$ cat config.mk
export PLATFORM = asap7
export DESIGN_NAME = pheap_level_ctrl
export DESIGN_NICKNAME = d
export VERILOG_FILES = /design/src/rtl/pheap_level_ctrl.sv
export SDC_FILE = /design/constraint.sdc
export NUM_CORES = 1
export LEC_CHECK = 0
export BUFFER_PORTS_ARGS = -buffer_cell BUFx2_ASAP7_75t_R
export CELL_PAD_IN_SITES_DETAIL_PLACEMENT = 0
export CELL_PAD_IN_SITES_GLOBAL_PLACEMENT = 1
export CORE_MARGIN = 2.5
export CORE_UTILIZATION = 36
export CORNER = BC
export DETAILED_ROUTE_END_ITERATION = 8
export MAX_ROUTING_LAYER = M5
export PLACE_DENSITY = 0.77
export SKIP_LAST_GASP = 1
export SYNTH_ARGS = -nofsm -noshare
export SYNTH_HDL_FRONTEND = slang
export SYNTH_SLANG_ARGS = --single-unit
$ cat constraint.sdc
# times in ps, capacitances in fF
create_clock -name clk -period 315 [get_ports clk]
set_input_delay 63 -clock clk [delete_from_list [all_inputs] [get_ports clk]]
set_output_delay 63 -clock clk [all_outputs]
set_load 2 [all_outputs]
$ cat src/rtl/pheap_level_ctrl.sv
// One level of a pipelined binary heap: reads a node, decides keep/forward/drop, and talks to the level below.
// Optional: define PHEAP_FASTREAD_EN to issue the node read in the transfer cycle and skip READ.
module pheap_level_ctrl #(
    parameter int  LEVELS     = 4,
    parameter int  ADDR_W     = 1,
    parameter int  LAST_LEVEL = 0,
    localparam int ENTRY_W    = 33 + LEVELS
) (
    input  logic               clk,
    input  logic               rst_n,
    input  logic               up_valid,
    output logic               up_ready,
    input  logic               up_op,
    input  logic [ADDR_W-1:0]  up_addr,
    input  logic [31:0]        up_value,
    output logic               pop_valid,
    output logic [31:0]        pop_value,
    output logic               pop_empty,
    output logic [ADDR_W-1:0]  mem_raddr,
    input  logic [ENTRY_W-1:0] mem_rdata,
    output logic               mem_wen,
    output logic [ADDR_W-1:0]  mem_wraddr,
    output logic [ENTRY_W-1:0] mem_wdata,
    output logic               dn_valid,
    input  logic               dn_ready,
    output logic               dn_op,
    output logic [ADDR_W:0]    dn_addr,
    output logic [31:0]        dn_value,
    input  logic               dn_ret_valid,
    input  logic [31:0]        dn_ret_value,
    input  logic               dn_ret_empty,
    output logic               full_err
);

    typedef struct packed {
        logic [31:0]       value;
        logic [LEVELS-1:0] cap;
        logic              active;
    } entry_t;

    typedef enum logic [2:0] {IDLE, READ, EVAL, FWD, WAIT_RET} state_t;

    localparam bit HAS_DN = (LAST_LEVEL == 0);

    state_t state, next_state;

    logic              op_q;
    logic [ADDR_W-1:0] addr_q;
    logic [31:0]       value_q;
    logic [LEVELS-1:0] cap_q;
    logic              dn_op_q;
    logic [ADDR_W:0]   dn_addr_q;
    logic [31:0]       dn_value_q;

    entry_t            e, wr;
    logic              keep_in, dn_load;
    logic [31:0]       lo, hi;
    logic [LEVELS-1:0] cap_inc;
    logic [ADDR_W:0]   dn_addr_n;
    logic [31:0]       dn_value_n;

    assign e       = mem_rdata;
    // Ties keep the incoming value in the node and push the resident one down.
    assign keep_in = (value_q <= e.value);
    assign lo      = keep_in ? value_q : e.value;
    assign hi      = keep_in ? e.value : value_q;
    assign cap_inc = (&cap_q) ? cap_q : cap_q + LEVELS'(1);

    assign dn_addr_n  = op_q ? {addr_q, 1'b0} : {addr_q, e.cap[0]};
    assign dn_value_n = op_q ? 32'd0 : hi;

`ifdef PHEAP_FASTREAD_EN
    assign mem_raddr = (rst_n && state == IDLE && up_valid) ? up_addr : '0;
`else
    assign mem_raddr = (state == READ) ? addr_q : '0;
`endif

    assign mem_wdata  = wr;
    assign mem_wraddr = mem_wen ? addr_q : '0;

    always_ff @(posedge clk or negedge rst_n) begin
        if (!rst_n) state <= IDLE;
        else        state <= next_state;
    end

    always_comb begin
        next_state = state;
        up_ready   = 1'b0;
        pop_valid  = 1'b0;
        pop_value  = '0;
        pop_empty  = 1'b0;
        mem_wen    = 1'b0;
        wr         = '0;
        full_err   = 1'b0;
        dn_valid   = 1'b0;
        dn_op      = 1'b0;
        dn_addr    = '0;
        dn_value   = '0;
        dn_load    = 1'b0;
        case (state)
            IDLE: begin
                up_ready = 1'b1;
                if (up_valid) begin
`ifdef PHEAP_FASTREAD_EN
                    next_state = EVAL;
`else
                    next_state = READ;
`endif
                end
            end
            READ: next_state = EVAL;
            EVAL: begin
                next_state = IDLE;
                if (!op_q) begin
                    if (!e.active) begin
                        mem_wen = 1'b1;
                        wr      = '{value: value_q, cap: e.cap, active: 1'b1};
                    end else if (e.cap != '0 && HAS_DN) begin
                        mem_wen    = 1'b1;
                        wr         = '{value: lo, cap: e.cap - LEVELS'(1), active: 1'b1};
                        dn_load    = 1'b1;
                        next_state = FWD;
                    end else begin
                        full_err = 1'b1;
                    end
                end else begin
                    pop_valid = 1'b1;
                    if (!e.active) begin
                        pop_empty = 1'b1;
                    end else begin
                        pop_value = e.value;
                        if (HAS_DN) begin
                            dn_load    = 1'b1;
                            next_state = FWD;
                        end else begin
                            mem_wen = 1'b1;
                            wr      = '{value: 32'd0, cap: e.cap, active: 1'b0};
                        end
                    end
                end
            end
            FWD: begin
                dn_valid = 1'b1;
                dn_op    = dn_op_q;
                dn_addr  = dn_addr_q;
                dn_value = dn_value_q;
                if (dn_ready) next_state = op_q ? WAIT_RET : IDLE;
            end
            WAIT_RET: begin
                if (dn_ret_valid) begin
                    mem_wen    = 1'b1;
                    wr         = dn_ret_empty ? '{value: 32'd0, cap: cap_inc, active: 1'b0}
                                              : '{value: dn_ret_value, cap: cap_inc, active: 1'b1};
                    next_state = IDLE;
                end
            end
            default: next_state = IDLE;
        endcase
    end

    always_ff @(posedge clk or negedge rst_n) begin
        if (!rst_n) begin
            op_q       <= 1'b0;
            addr_q     <= '0;
            value_q    <= '0;
            cap_q      <= '0;
            dn_op_q    <= 1'b0;
            dn_addr_q  <= '0;
            dn_value_q <= '0;
        end else begin
            if (state == IDLE && up_valid) begin
                op_q    <= up_op;
                addr_q  <= up_addr;
                value_q <= up_value;
            end
            // Capacity is needed again when the pop replacement returns.
            if (state == EVAL) cap_q <= e.cap;
            if (dn_load) begin
                dn_op_q    <= op_q;
                dn_addr_q  <= dn_addr_n;
                dn_value_q <= dn_value_n;
            end
        end
    end

endmodule
### Yosys cells after proc, flatten, opt, wreduce, memory -nomap -nowiden

Cells that the tools add are included.

| cells by class | value |
|---|---|
| add/sub/neg operators | 2 |
| order comparisons | 1 |
| equal/unequal tests | 7 |
| mux-type cells | 48 |
| reduce and logical (&&, ||, !) cells | 5 |

Operator list:

| cell | count |
|---|---|
| $mux 32 | 7 |
| $mux 37 | 5 |
| $pmux 37 s2 | 1 |
| $le 32x32->1 | 1 |
| $mux 1 | 23 |
| $mux 3 | 5 |
| $pmux 3 s5 | 1 |
| $mux 2 | 4 |
| $eq 3x2->1 const B | 2 |
| $ne 2x2->1 const B | 3 |
| $add 4x1->4 const B | 1 |
| $mux 4 | 1 |
| $reduce_and 4->1 | 1 |
| $reduce_bool 4->1 | 1 |
| $sub 4x1->4 const B | 1 |
| $eq 3x1->1 const B | 1 |
| $eq 3x3->1 const B | 1 |
| $logic_not 3->1 | 1 |
| $reduce_and 3->1 | 1 |
| $pmux 1 s2 | 1 |
| $logic_and 1x1->1 | 1 |

| storage, ports and cells | value |
|---|---|
| bits in registers | 76 |
| input port bits | 109 |
| output and inout port bits | 112 |
| word-level logic and storage cells | 71 |

### Logic depth before layout (Yosys ltp)

Gate-level depths: netlist (run 1).

| logic depth | value |
|---|---|
| depth in word-level cells | 6 |
| depth in mapped cells | 11 |
| gate-level depth less buffers | 8 |

### Worst setup path before layout (run 1)

Ideal clock, no wire load.

| timing path | value |
|---|---|
| kind | input-to-output |
| start point | input mem_rdata[31] |
| end point | output mem_wdata[15] |
| data arrival time | 281.5 ps |
| data required time | 252.0 ps |
| path slack | -29.5 ps |
| stages on the path | 10 |
| buffers on the path | 2 |
| path through | XNOR2x2 -> OR5x1 -> OR4x1 -> OR2x2 -> OA22x2 -> NAND2x2 -> AND3x1 -> BUFx6f -> BUFx12f -> AO221x2 |

| on the way | value |
|---|---|
| word-level cells in the longest chain between the ends | 6 |

RTL lines:

| item | RTL line | RTL |
|---|---|---|
| start: declaration | 20 | `input logic [ENTRY_W-1:0] mem_rdata,` |
| $le 32x32->1 | 64 | `assign keep_in = (value_q <= e.value);` |
| $mux 32 | 65 | `assign lo = keep_in ? value_q : e.value;` |
| $mux 37 | 118 | `end else if (e.cap != '0 && HAS_DN) begin` |
| $mux 37 | 115 | `if (!e.active) begin` |
| $mux 37 | 114 | `if (!op_q) begin` |
| $pmux 37 s2 | 100 | `case (state)` |
| end: declaration | 23 | `output logic [ENTRY_W-1:0] mem_wdata,` |

No other way between the ends.

### Final worst setup path (run 1)

| timing path | value |
|---|---|
| start point | register value_q[28] |
| end point | output mem_wdata[30] |

| on the way | value |
|---|---|
| word-level cells in the longest chain between the ends | 6 |

RTL lines:

| item | RTL line | RTL |
|---|---|---|
| start: declaration | 49 | `logic [31:0] value_q;` |
| start signal: assignment | 174 | `value_q <= up_value;` |
| $le 32x32->1 | 64 |  |
| $mux 32 | 65 |  |
| $mux 37 | 118 |  |
| $mux 37 | 115 |  |
| $mux 37 | 114 |  |
| $pmux 37 s2 | 100 |  |

No other way between the ends.

==> results.cfg, run 1 <==
[status]
status = finished, violations left
violations = negative setup slack

[drt]
wl_m4_microns = 345
drc_errors = 0
routed_via_density = 6.80
wl_m3_mm = 1.25
num_vias = 7753
wl_per_cell_microns = 2.48
wl_m2_mm = 1.01
ant_nets = 0
drt_first_iter_violations = 192
dr.pass1.iters = 4
wirelength_mm = 2.83

[placement]
dp_slack_ps = -64.1
io_buffers = 220
globalplace.congestion = 0.612
dp.cells = 1122
dp_hpwl_mm = 2.24
dpl_cell_area_sq_um = 113

[final_layout]
postLayoutCoreUtil_pct = 49.7
finalNetCount = 1135
final_cells = 1140
final_layout_size_suffix_gt1_share_pct = 48.6
regArea_sq_um = 28.8
n_antenna_cell = 0
multi_input_area_sq_um = 48.4
fill_cells = 1326
final_area_sq_um = 115
syn_to_final_growth_pct = 35.0

[min_path]
holdPathEnd = value_q[6]
hp-start = up_value[6]
hold_path_depth = 2
min_path_type = in2reg

[critical_path]
timing.rr.end = dn_value_q[5]
reg2reg_slack_ps = 13
crit_fanout = 10
cp-start-kind = flop
reg2reg_depth = 10
cp_top_family = simple AND/OR/NAND/NOR gates
crit_start = value_q[28]
critPathMaxStageDelay_ps = 47
cp.depth = 10
arrival_ps = 336
crit_path_cell_trace = XNOR2x2, OR4x1, OR4x1, OR2x2, OA22x2, AND3x1, OA21x2, BUFx6f, AO221x2, BUFx2
criticalPathCategory = reg2out
critical_path.endpoint_type = primary output
crit_top_cell = OR4x1
timing.rr.start = value_q[28]
path_buf_inv = 2
crit_required_ps = 252
cp_slowest_cell = DFFASRHQNx1

[power_and_ir_drop]
pwr-share-comb_pct = 60.9
clock_power_share_pct = 9.6
p_leak_nw = 65.5
p_sw_mw = 1.02
p_int_mw = 1.54
peakVddDrop_mv = 5.17
p_per_area_nw_per_um2 = 22300
sw_frac_of_total_pct = 40.0
seqPwrFrac_pct = 29.5

[floorplanning]
start_util_pct = 36.8
die_w_microns = 20.4
io_pins = 221
dieArea_sq_um = 415
coreArea_sq_um = 231
row_count = 56
dieHeight_microns = 20.4

[timing]
finalHoldViolCount = 0
setup_viol = 31
min_period_ps = 399
fin_ws_ps = -83.6
fmax_ghz = 2.51
fin_skew_ps = 3.72
rsz0062_at_grt = yes
worst_slew_pin_slew_ps = 144
maxSlewViolCount = 0
maxSlewHeadroom_pct = 55.1
min_period_over_period_pct = 127

[synthesis]
syn_area_sq_um = 85.1
syn_avg_cell_area_sq_um = 0.128
yosysSeqAreaShare_pct = 33.9
yosysWarnings = 1
synth-seq-cells = 76
synthCells = 667
yosysUniqueCellTypes = 34

[clock_tree]
clock_tree.root_cell = BUFx4
cts_buffers = 9
cts_tree = built
clk_path_buf_depth = 2
h-tree-depth = 3
cts_sinks = 76
clock_latency_ps = 48
clk_pin_slew_worst_paths_ps = 19

[global_routing]
grt_pass1_wl_mm = 4.07
track_usage_pct = 10.3
grt_max_degree = 77
grt_pass1_vias = 6975
grt_overflow = 0

[job]
drv_cap = 0
cells by family (layout without fill, tap and decap cells):
logic type                 after synthesis  count (layout)  synth area share (%)
xor gates and xnor gates                25              25                  4.73
DFF                                     76              76                  33.9
AOI/OAI and AO/OA                      156             156                  22.5
other                                    1              76                0.0514
and+or+nand+nor                        265             265                  28.1
adders and majority gates               10              10                  1.54
buffers and inverters                  134             420                  9.20
timing repair:
item,4_1_cts,5_1_grt
pin swaps,4,0
setup buffers,4,1
endpoints found under the hold margin,0,0
endpoints found under the setup margin,59,51
resized for setup,7,3
hold buffers,0,0
sequential cells by signal, summed over array words and instances (netlist names):
register    count
addr_q          1
dn_op_q         1
op_q            1
value_q        32
cap_q           4
dn_value_q     32
dn_addr_q       2
state           3
Yosys cell counts (all sizes together):
cell type   n  area share, %
AOI21       1           0.14
OR3         9           0.93
AND3       43            4.4
AO32        6           0.82
OA211       8            1.1
AND2       71            7.3
AO21       54            5.6
OR4         9            1.1
OA33        1           0.17
DFFASRHQN  76             34
OR2        11            1.1
NOR2       77            7.9
AO221      59             10
XNOR2      24            4.5
OR5         3           0.41
AO222       2           0.41
AND4       33            4.0
OA21        7           0.84
INV        83            4.3
OA22        6            1.0
MAJ        10            1.5
NAND2       9           0.99
OAI21       8            1.1
BUF        51            4.9
OAI22       2           0.34
TIEHI       1          0.051
OA31        2           0.51
XOR2        1           0.19
how the worst max path moves through the flow:
stage | slack, ps | to
2_1_floorplan | -29 | mem_wdata[15]
6_report | -84 | mem_wdata[30]
3_5_place_dp | -64 | mem_wdata[30]
3_3_place_gp | -59 | mem_wdata[22]
5_1_grt | -97 | mem_wdata[30]
4_1_cts | -87 | mem_wdata[30]
cell usage in the layout (no fill, tap or decap), types with 8 or more instances in the layout:
cell,n
OR4x1,9
NOR2x1,77
OR3x1,9
AND3x1,43
XNOR2x2,23
TIEHIx1,76
OR2x2,11
AO221x2,20
AND4x1,33
BUFx6f,8
AND2x2,71
MAJx2,10
DFFASRHQNx1,76
OA211x2,8
AO21x1,54
BUFx3,94
BUFx4,9
NAND2x1,8
AO221x1,39
INVx1,83
OAI21x1,8
BUFx2,217
per-layer routing:
layer / part of all wire, % / track usage, %
M2: 36 / 16.5
M6: 0 / -
M7: 0 / -
M3: 44 / 15.0
M5: 7.8 / 3.81
M4: 12 / 3.50
per-stage QoR:
stage / hold WS, ps / setup TNS, ps / total power, mW
6_report: 25.7 / -2506 / 2.56
5_1_grt: 22.2 / -2928 / 2.66
4_1_cts: 23.3 / -2620 / 2.57
3_5_place_dp: 50.0 / -2315 / 2.32
3_3_place_gp: 49.3 / -2119 / 2.31
2_1_floorplan: 46.1 / -732 / 1.87
layout make-up:
type                       count  area share [%]
tap                          112            2.84
multi-input combinational    456            42.1
inverter                      83            3.16
clock buffer                  12            1.31
sequential                    76            25.1
tie                           76            2.89
clock inverter                 1          0.0761
timing repair buffer         324            22.5
power groups by stage:
| stage | combinational, mW | sequential (mW) | clock [mW] |
|---|---|---|---|
| finish | 1.56 | 0.757 | 0.245 |
| global route | 1.63 | 0.769 | 0.259 |
| detailed placement | 1.55 | 0.773 | 0 |
| floorplan | 1.07 | 0.797 | 0 |
| CTS | 1.56 | 0.758 | 0.249 |
| global placement | 1.54 | 0.769 | 0 |
(Power assumes the default switching activity.)
==> run 2: changes to the inputs <==
--- a/config.mk
+++ b/config.mk
@@ -5,13 +5,13 @@
 export SDC_FILE = /design/constraint.sdc
 export NUM_CORES = 1
 export LEC_CHECK = 0
-export BUFFER_PORTS_ARGS = -buffer_cell BUFx2_ASAP7_75t_R
 export CELL_PAD_IN_SITES_DETAIL_PLACEMENT = 0
 export CELL_PAD_IN_SITES_GLOBAL_PLACEMENT = 1
 export CORE_MARGIN = 2.5
-export CORE_UTILIZATION = 36
+export CORE_UTILIZATION = 44
 export CORNER = BC
 export DETAILED_ROUTE_END_ITERATION = 8
+export DONT_BUFFER_PORTS = 1
 export MAX_ROUTING_LAYER = M5
 export PLACE_DENSITY = 0.77
 export SKIP_LAST_GASP = 1
==> results.cfg, run 2 (synthesis results as in run 1) <==
[status]
status = finished, violations left
violations = negative setup slack

[clock_tree]
clk_pin_slew_worst_paths_ps = 19
cts_tree = built
cts_sinks = 76
cts_buffers = 9
clock_tree.root_cell = BUFx4
clk_path_buf_depth = 2
clock_latency_ps = 48
h-tree-depth = 3

[critical_path]
reg2reg_slack_ps = 5
crit_fanout = 14
timing.rr.start = value_q[26]
critical_path.endpoint_type = primary output
critPathMaxStageDelay_ps = 47
timing.rr.end = dn_value_q[2]
cp_slowest_cell = DFFASRHQNx1
crit_path_cell_trace = XNOR2x2, OR5x1, OR4x1, OR2x2, OA22x2, AND3x1, OA21x2, BUFx6f, AO221x2
cp-start-kind = flop
criticalPathCategory = reg2out
cp_top_family = simple AND/OR/NAND/NOR gates
reg2reg_depth = 10
arrival_ps = 318
path_buf_inv = 1
crit_required_ps = 252

[min_path]
min_path_type = in2async

[final_layout]
finalNetCount = 878
layout_commonest_cell = INVx1
top_regs = dn_value_q (32), value_q (32), cap_q (4)
multi_input_area_sq_um = 48.4
final_layout_size_suffix_gt1_share_pct = 31.8
fill_cells = 1023
mostFrequentLayoutCells = INVx1 (83), NOR2x1 (77), DFFASRHQNx1 (76), TIEHIx1 (76), AND2x2 (71)
regArea_sq_um = 28.8
syn_to_final_growth_pct = 11.9
n_antenna_cell = 0

[drt]
routed_via_density = 7.77
ant_nets = 0
wl_per_cell_microns = 3.01
dr.pass1.iters = 4
drc_errors = 0
wirelength_mm = 2.63
num_vias = 6783
drt_first_iter_violations = 186

[timing]
fin_ws_ps = -66.5
fmax_ghz = 2.62
rsz0062_at_grt = yes
whs_ps = 5.72
min_period_over_period_pct = 121
fin_skew_ps = 3.51
worst_slew_pin_slew_ps = 95.3
min_period_ps = 381
maxSlewHeadroom_pct = 70.2
setup_viol = 31
maxSlewViolCount = 0
finalHoldViolCount = 0

[floorplanning]
start_util_pct = 45.6
die_w_microns = 18.9
coreArea_sq_um = 187
io_pins = 221
row_count = 50
dieHeight_microns = 18.9
dieArea_sq_um = 357

[job]
drv_cap = 0

[global_routing]
top_usage_layer = M2
grt_pass1_vias = 6213
use_m3_pct = 16.2
track_usage_pct = 11.0
use_m2_pct = 16.3
grt_max_degree = 65
grt_pass1_wl_mm = 3.80
grt_overflow = 0
use_m4_pct = 4.86

[power_and_ir_drop]
p_per_area_nw_per_um2 = 25300
p_leak_nw = 50.4
peakVddDrop_mv = 5.30

[placement]
dp_slack_ps = -34.1
dp_hpwl_mm = 2.05
globalplace.congestion = 0.607
io_buffers = 0
## run 2: cell types whose count changed in the layout (fill, tap and decap cells not counted), moves of 2 or more
cell	before	now
BUFx6f	8	6
BUFx2	217	3
BUFx4f	4	0
BUFx8	2	4
BUFx3	94	59
## run 2: final cells by class
| cell class | instances | area share, % |
|---|---|---|
| multi-input cells | 456 | 50.9 |
| repair buffers | 67 | 6.49 |
| clock buffers | 15 | 2.02 |
| inverters | 83 | 3.81 |
| well taps | 100 | 3.06 |
| flip-flops and latches | 76 | 30.3 |
| tie cells | 76 | 3.49 |
## run 2: worst max-delay path by stage
| stage | startpoint | cells past startpoint | to |
|---|---|---|---|
| finish | value_q[26] | 9 | mem_wdata[31] |
| global route | value_q[19] | 9 | mem_wdata[31] |
| CTS | value_q[31] | 9 | mem_wdata[31] |
| detailed placement | mem_rdata[24] | 9 | mem_wdata[21] |
| global placement | mem_rdata[24] | 9 | mem_wdata[31] |
| floorplan | mem_rdata[31] | 10 | mem_wdata[15] |
## run 2: timing repair
action,in CTS,in global routing
pin swaps,20,6
setup buffers,1,4
hold buffers,1,1
resized for setup,0,1
endpoints found under the setup margin,31,39
hold endpoints to repair,13,1
## run 2: where the power goes
group          switching [mW]  internal [mW]  total [mW]
clock                   0.126          0.150       0.276
combinational           0.681          0.688        1.37
sequential              0.157          0.606       0.763
## run 2: metal layers
metal	part of all wire, %	up-vias	wire length [microns]
M1	-	2463	-
M2	34	3659	881
M3	44	526	1170
M4	14	135	370
M5	8.0	0	210
M6	0	0	0
M7	0	-	0
## run 2: metrics by stage
step | TNS, ps | area [sq um] | std cells | utilization (%) | power [mW]
floorplan | -732 | 88.4 | 742 | - | 1.87
global placement | -839 | 92.7 | 851 | 49.7 | 2.11
detailed placement | -966 | 92.7 | 851 | 49.7 | 2.13
CTS | -2037 | 94.8 | 868 | 50.8 | 2.40
global route | -2355 | 95.2 | 873 | 51.0 | 2.49
finish | -1995 | 95.2 | 873 | 51.0 | 2.41
==> run 3: changes to the inputs <==
--- a/config.mk
+++ b/config.mk
@@ -12,6 +12,7 @@
 export CORNER = BC
 export DETAILED_ROUTE_END_ITERATION = 8
 export DONT_BUFFER_PORTS = 1
+export GPL_TIMING_DRIVEN = 0
 export MAX_ROUTING_LAYER = M5
 export PLACE_DENSITY = 0.77
 export SKIP_LAST_GASP = 1
==> results.cfg, run 3 (synthesis results as in run 1) <==
[status]
status = finished, violations left
violations = negative setup slack

[drt]
wl_m3_mm = 1.29
wirelength_mm = 2.85
wl_m4_microns = 401
routed_via_density = 7.91
dr.pass1.iters = 4
drc_errors = 0
num_vias = 7104
ant_nets = 0
drt_first_iter_violations = 219
wl_per_cell_microns = 3.17
wl_m2_microns = 982

[placement]
dp_hpwl_mm = 2.18
globalplace.congestion = 0.600
io_buffers = 0

[global_routing]
track_usage_pct = 12.0
grt_pass1_vias = 6410
grt_max_degree = 48
grt_overflow = 0
grt_pass1_wl_mm = 4.05

[timing]
fin_skew_ps = 3.70
fin_setup_tns_ps = -2292
finalHoldViolCount = 0
min_period_over_period_pct = 125
min_period_ps = 393
maxSlewViolCount = 0
rsz0062_at_grt = yes
maxSlewHeadroom_pct = 62.3
whs_ps = 4.64
worst_slew_pin_slew_ps = 121
fin_ws_ps = -77.7
fmax_ghz = 2.55
setup_viol = 31

[power_and_ir_drop]
p_per_area_nw_per_um2 = 25000
p_leak_nw = 52.4
peakVddDrop_mv = 5.95

[critical_path]
reg2reg_depth = 11
crit_start = value_q[26]
critical_path.endpoint_type = primary output
critPathMaxStageDelay_ps = 47
crit_end = mem_wdata[12]
criticalPathCategory = reg2out
timing.rr.end = dn_value_q[18]
crit_path_cell_trace = XNOR2x2, OR5x1, OR4x1, BUFx3, OR4x1, INVx1, AO21x1, OA21x2, BUFx3, AO221x1
crit_required_ps = 252
timing.rr.start = value_q[26]
cp-start-kind = flop
crit_fanout = 6
cp_slowest_cell = DFFASRHQNx1
arrival_ps = 330
reg2reg_slack_ps = 4

[floorplanning]
start_util_pct = 45.6
coreArea_sq_um = 187
die_w_microns = 18.9
io_pins = 221
dieArea_sq_um = 357
dieHeight_microns = 18.9
row_count = 50

[final_layout]
top_regs = dn_value_q (32), value_q (32), cap_q (4)
regArea_sq_um = 28.8
multi_input_area_sq_um = 48.4
n_antenna_cell = 0
final_layout_size_suffix_gt1_share_pct = 33.8
fill_cells = 1054
finalNetCount = 903
syn_to_final_growth_pct = 14.3
mostFrequentLayoutCells = INVx1 (83), NOR2x1 (77), DFFASRHQNx1 (76), TIEHIx1 (76), AND2x2 (70)
layout_commonest_cell = INVx1

[clock_tree]
cts_buffers = 9
cts_tree = built
clock_tree.root_cell = BUFx4
cts_sinks = 76
clk_pin_slew_worst_paths_ps = 19
h-tree-depth = 3
clock_latency_ps = 48
clk_path_buf_depth = 2

[job]
drv_cap = 0

[min_path]
min_path_type = in2async
run 3: metal layers:
layer	vias up	part of all wire, %	track usage, %
M7	-	0	-
M3	560	45	17.7
M5	0	6.2	3.43
M1	2512	-	-
M4	141	14	5.39
M6	0	0	-
M2	3891	34	18.5
run 3: worst min-delay path by stage:
stage,to,slack (ps)
6_report,value_q[30],5
5_1_grt,value_q[30],2
4_1_cts,value_q[30],1
3_5_place_dp,dn_addr_q[1],49
3_3_place_gp,dn_op_q,49
2_1_floorplan,addr_q,46
run 3: repair_timing:
action / 4_1_cts / 5_1_grt
hold buffers: 2 / 1
setup buffers: 32 / 8
hold endpoints to repair: 30 / 2
resized for setup: 13 / 3
pin swaps: 34 / 6
gates cloned: 1 / 0
setup endpoints to repair: 32 / 46
run 3: worst max-delay path, delay by kind of cell, from the launching register on:
family / cells / cell delay (ps)
and+or+nand+nor: 3 / 91
AOI/OAI and AO/OA: 3 / 66
DFF: 1 / 47
buffers and inverters: 3 / 46
xor gates and xnor gates: 1 / 28
run 3: area by class of cell:
type | instances | area share [%]
Multi-Input combinational cell | 456 | 49.8
Sequential cell | 76 | 29.6
Buffer | 49 | 4.45
Timing Repair Buffer | 43 | 4.12
Inverter | 83 | 3.73
Tie cell | 76 | 3.42
Tap cell | 100 | 3.00
Clock buffer | 12 | 1.60
Clock inverter | 3 | 0.225
run 3: per-stage QoR:
| step | utilization, % | std cells | instance area (sq um) | setup slack [ps] | power (mW) |
|---|---|---|---|---|---|
| after floorplan | - | 742 | 88.4 | -29.3 | 1.87 |
| after global placement | 48.9 | 842 | 91.3 | -58.6 | 2.02 |
| after detailed placement | 48.9 | 842 | 91.3 | -58.9 | 2.03 |
| after CTS | 51.7 | 891 | 96.6 | -80.1 | 2.41 |
| after global routing | 52.1 | 898 | 97.2 | -90.0 | 2.52 |
| final | 52.1 | 898 | 97.2 | -77.7 | 2.43 |
run 3: power by group:
| part | switching [mW] | internal (mW) | leakage, nW |
|---|---|---|---|
| Sequential | 0.171 | 0.606 | 8.54 |
| Clock | 0.134 | 0.130 | 1.44 |
| Combinational | 0.694 | 0.696 | 42.4 |
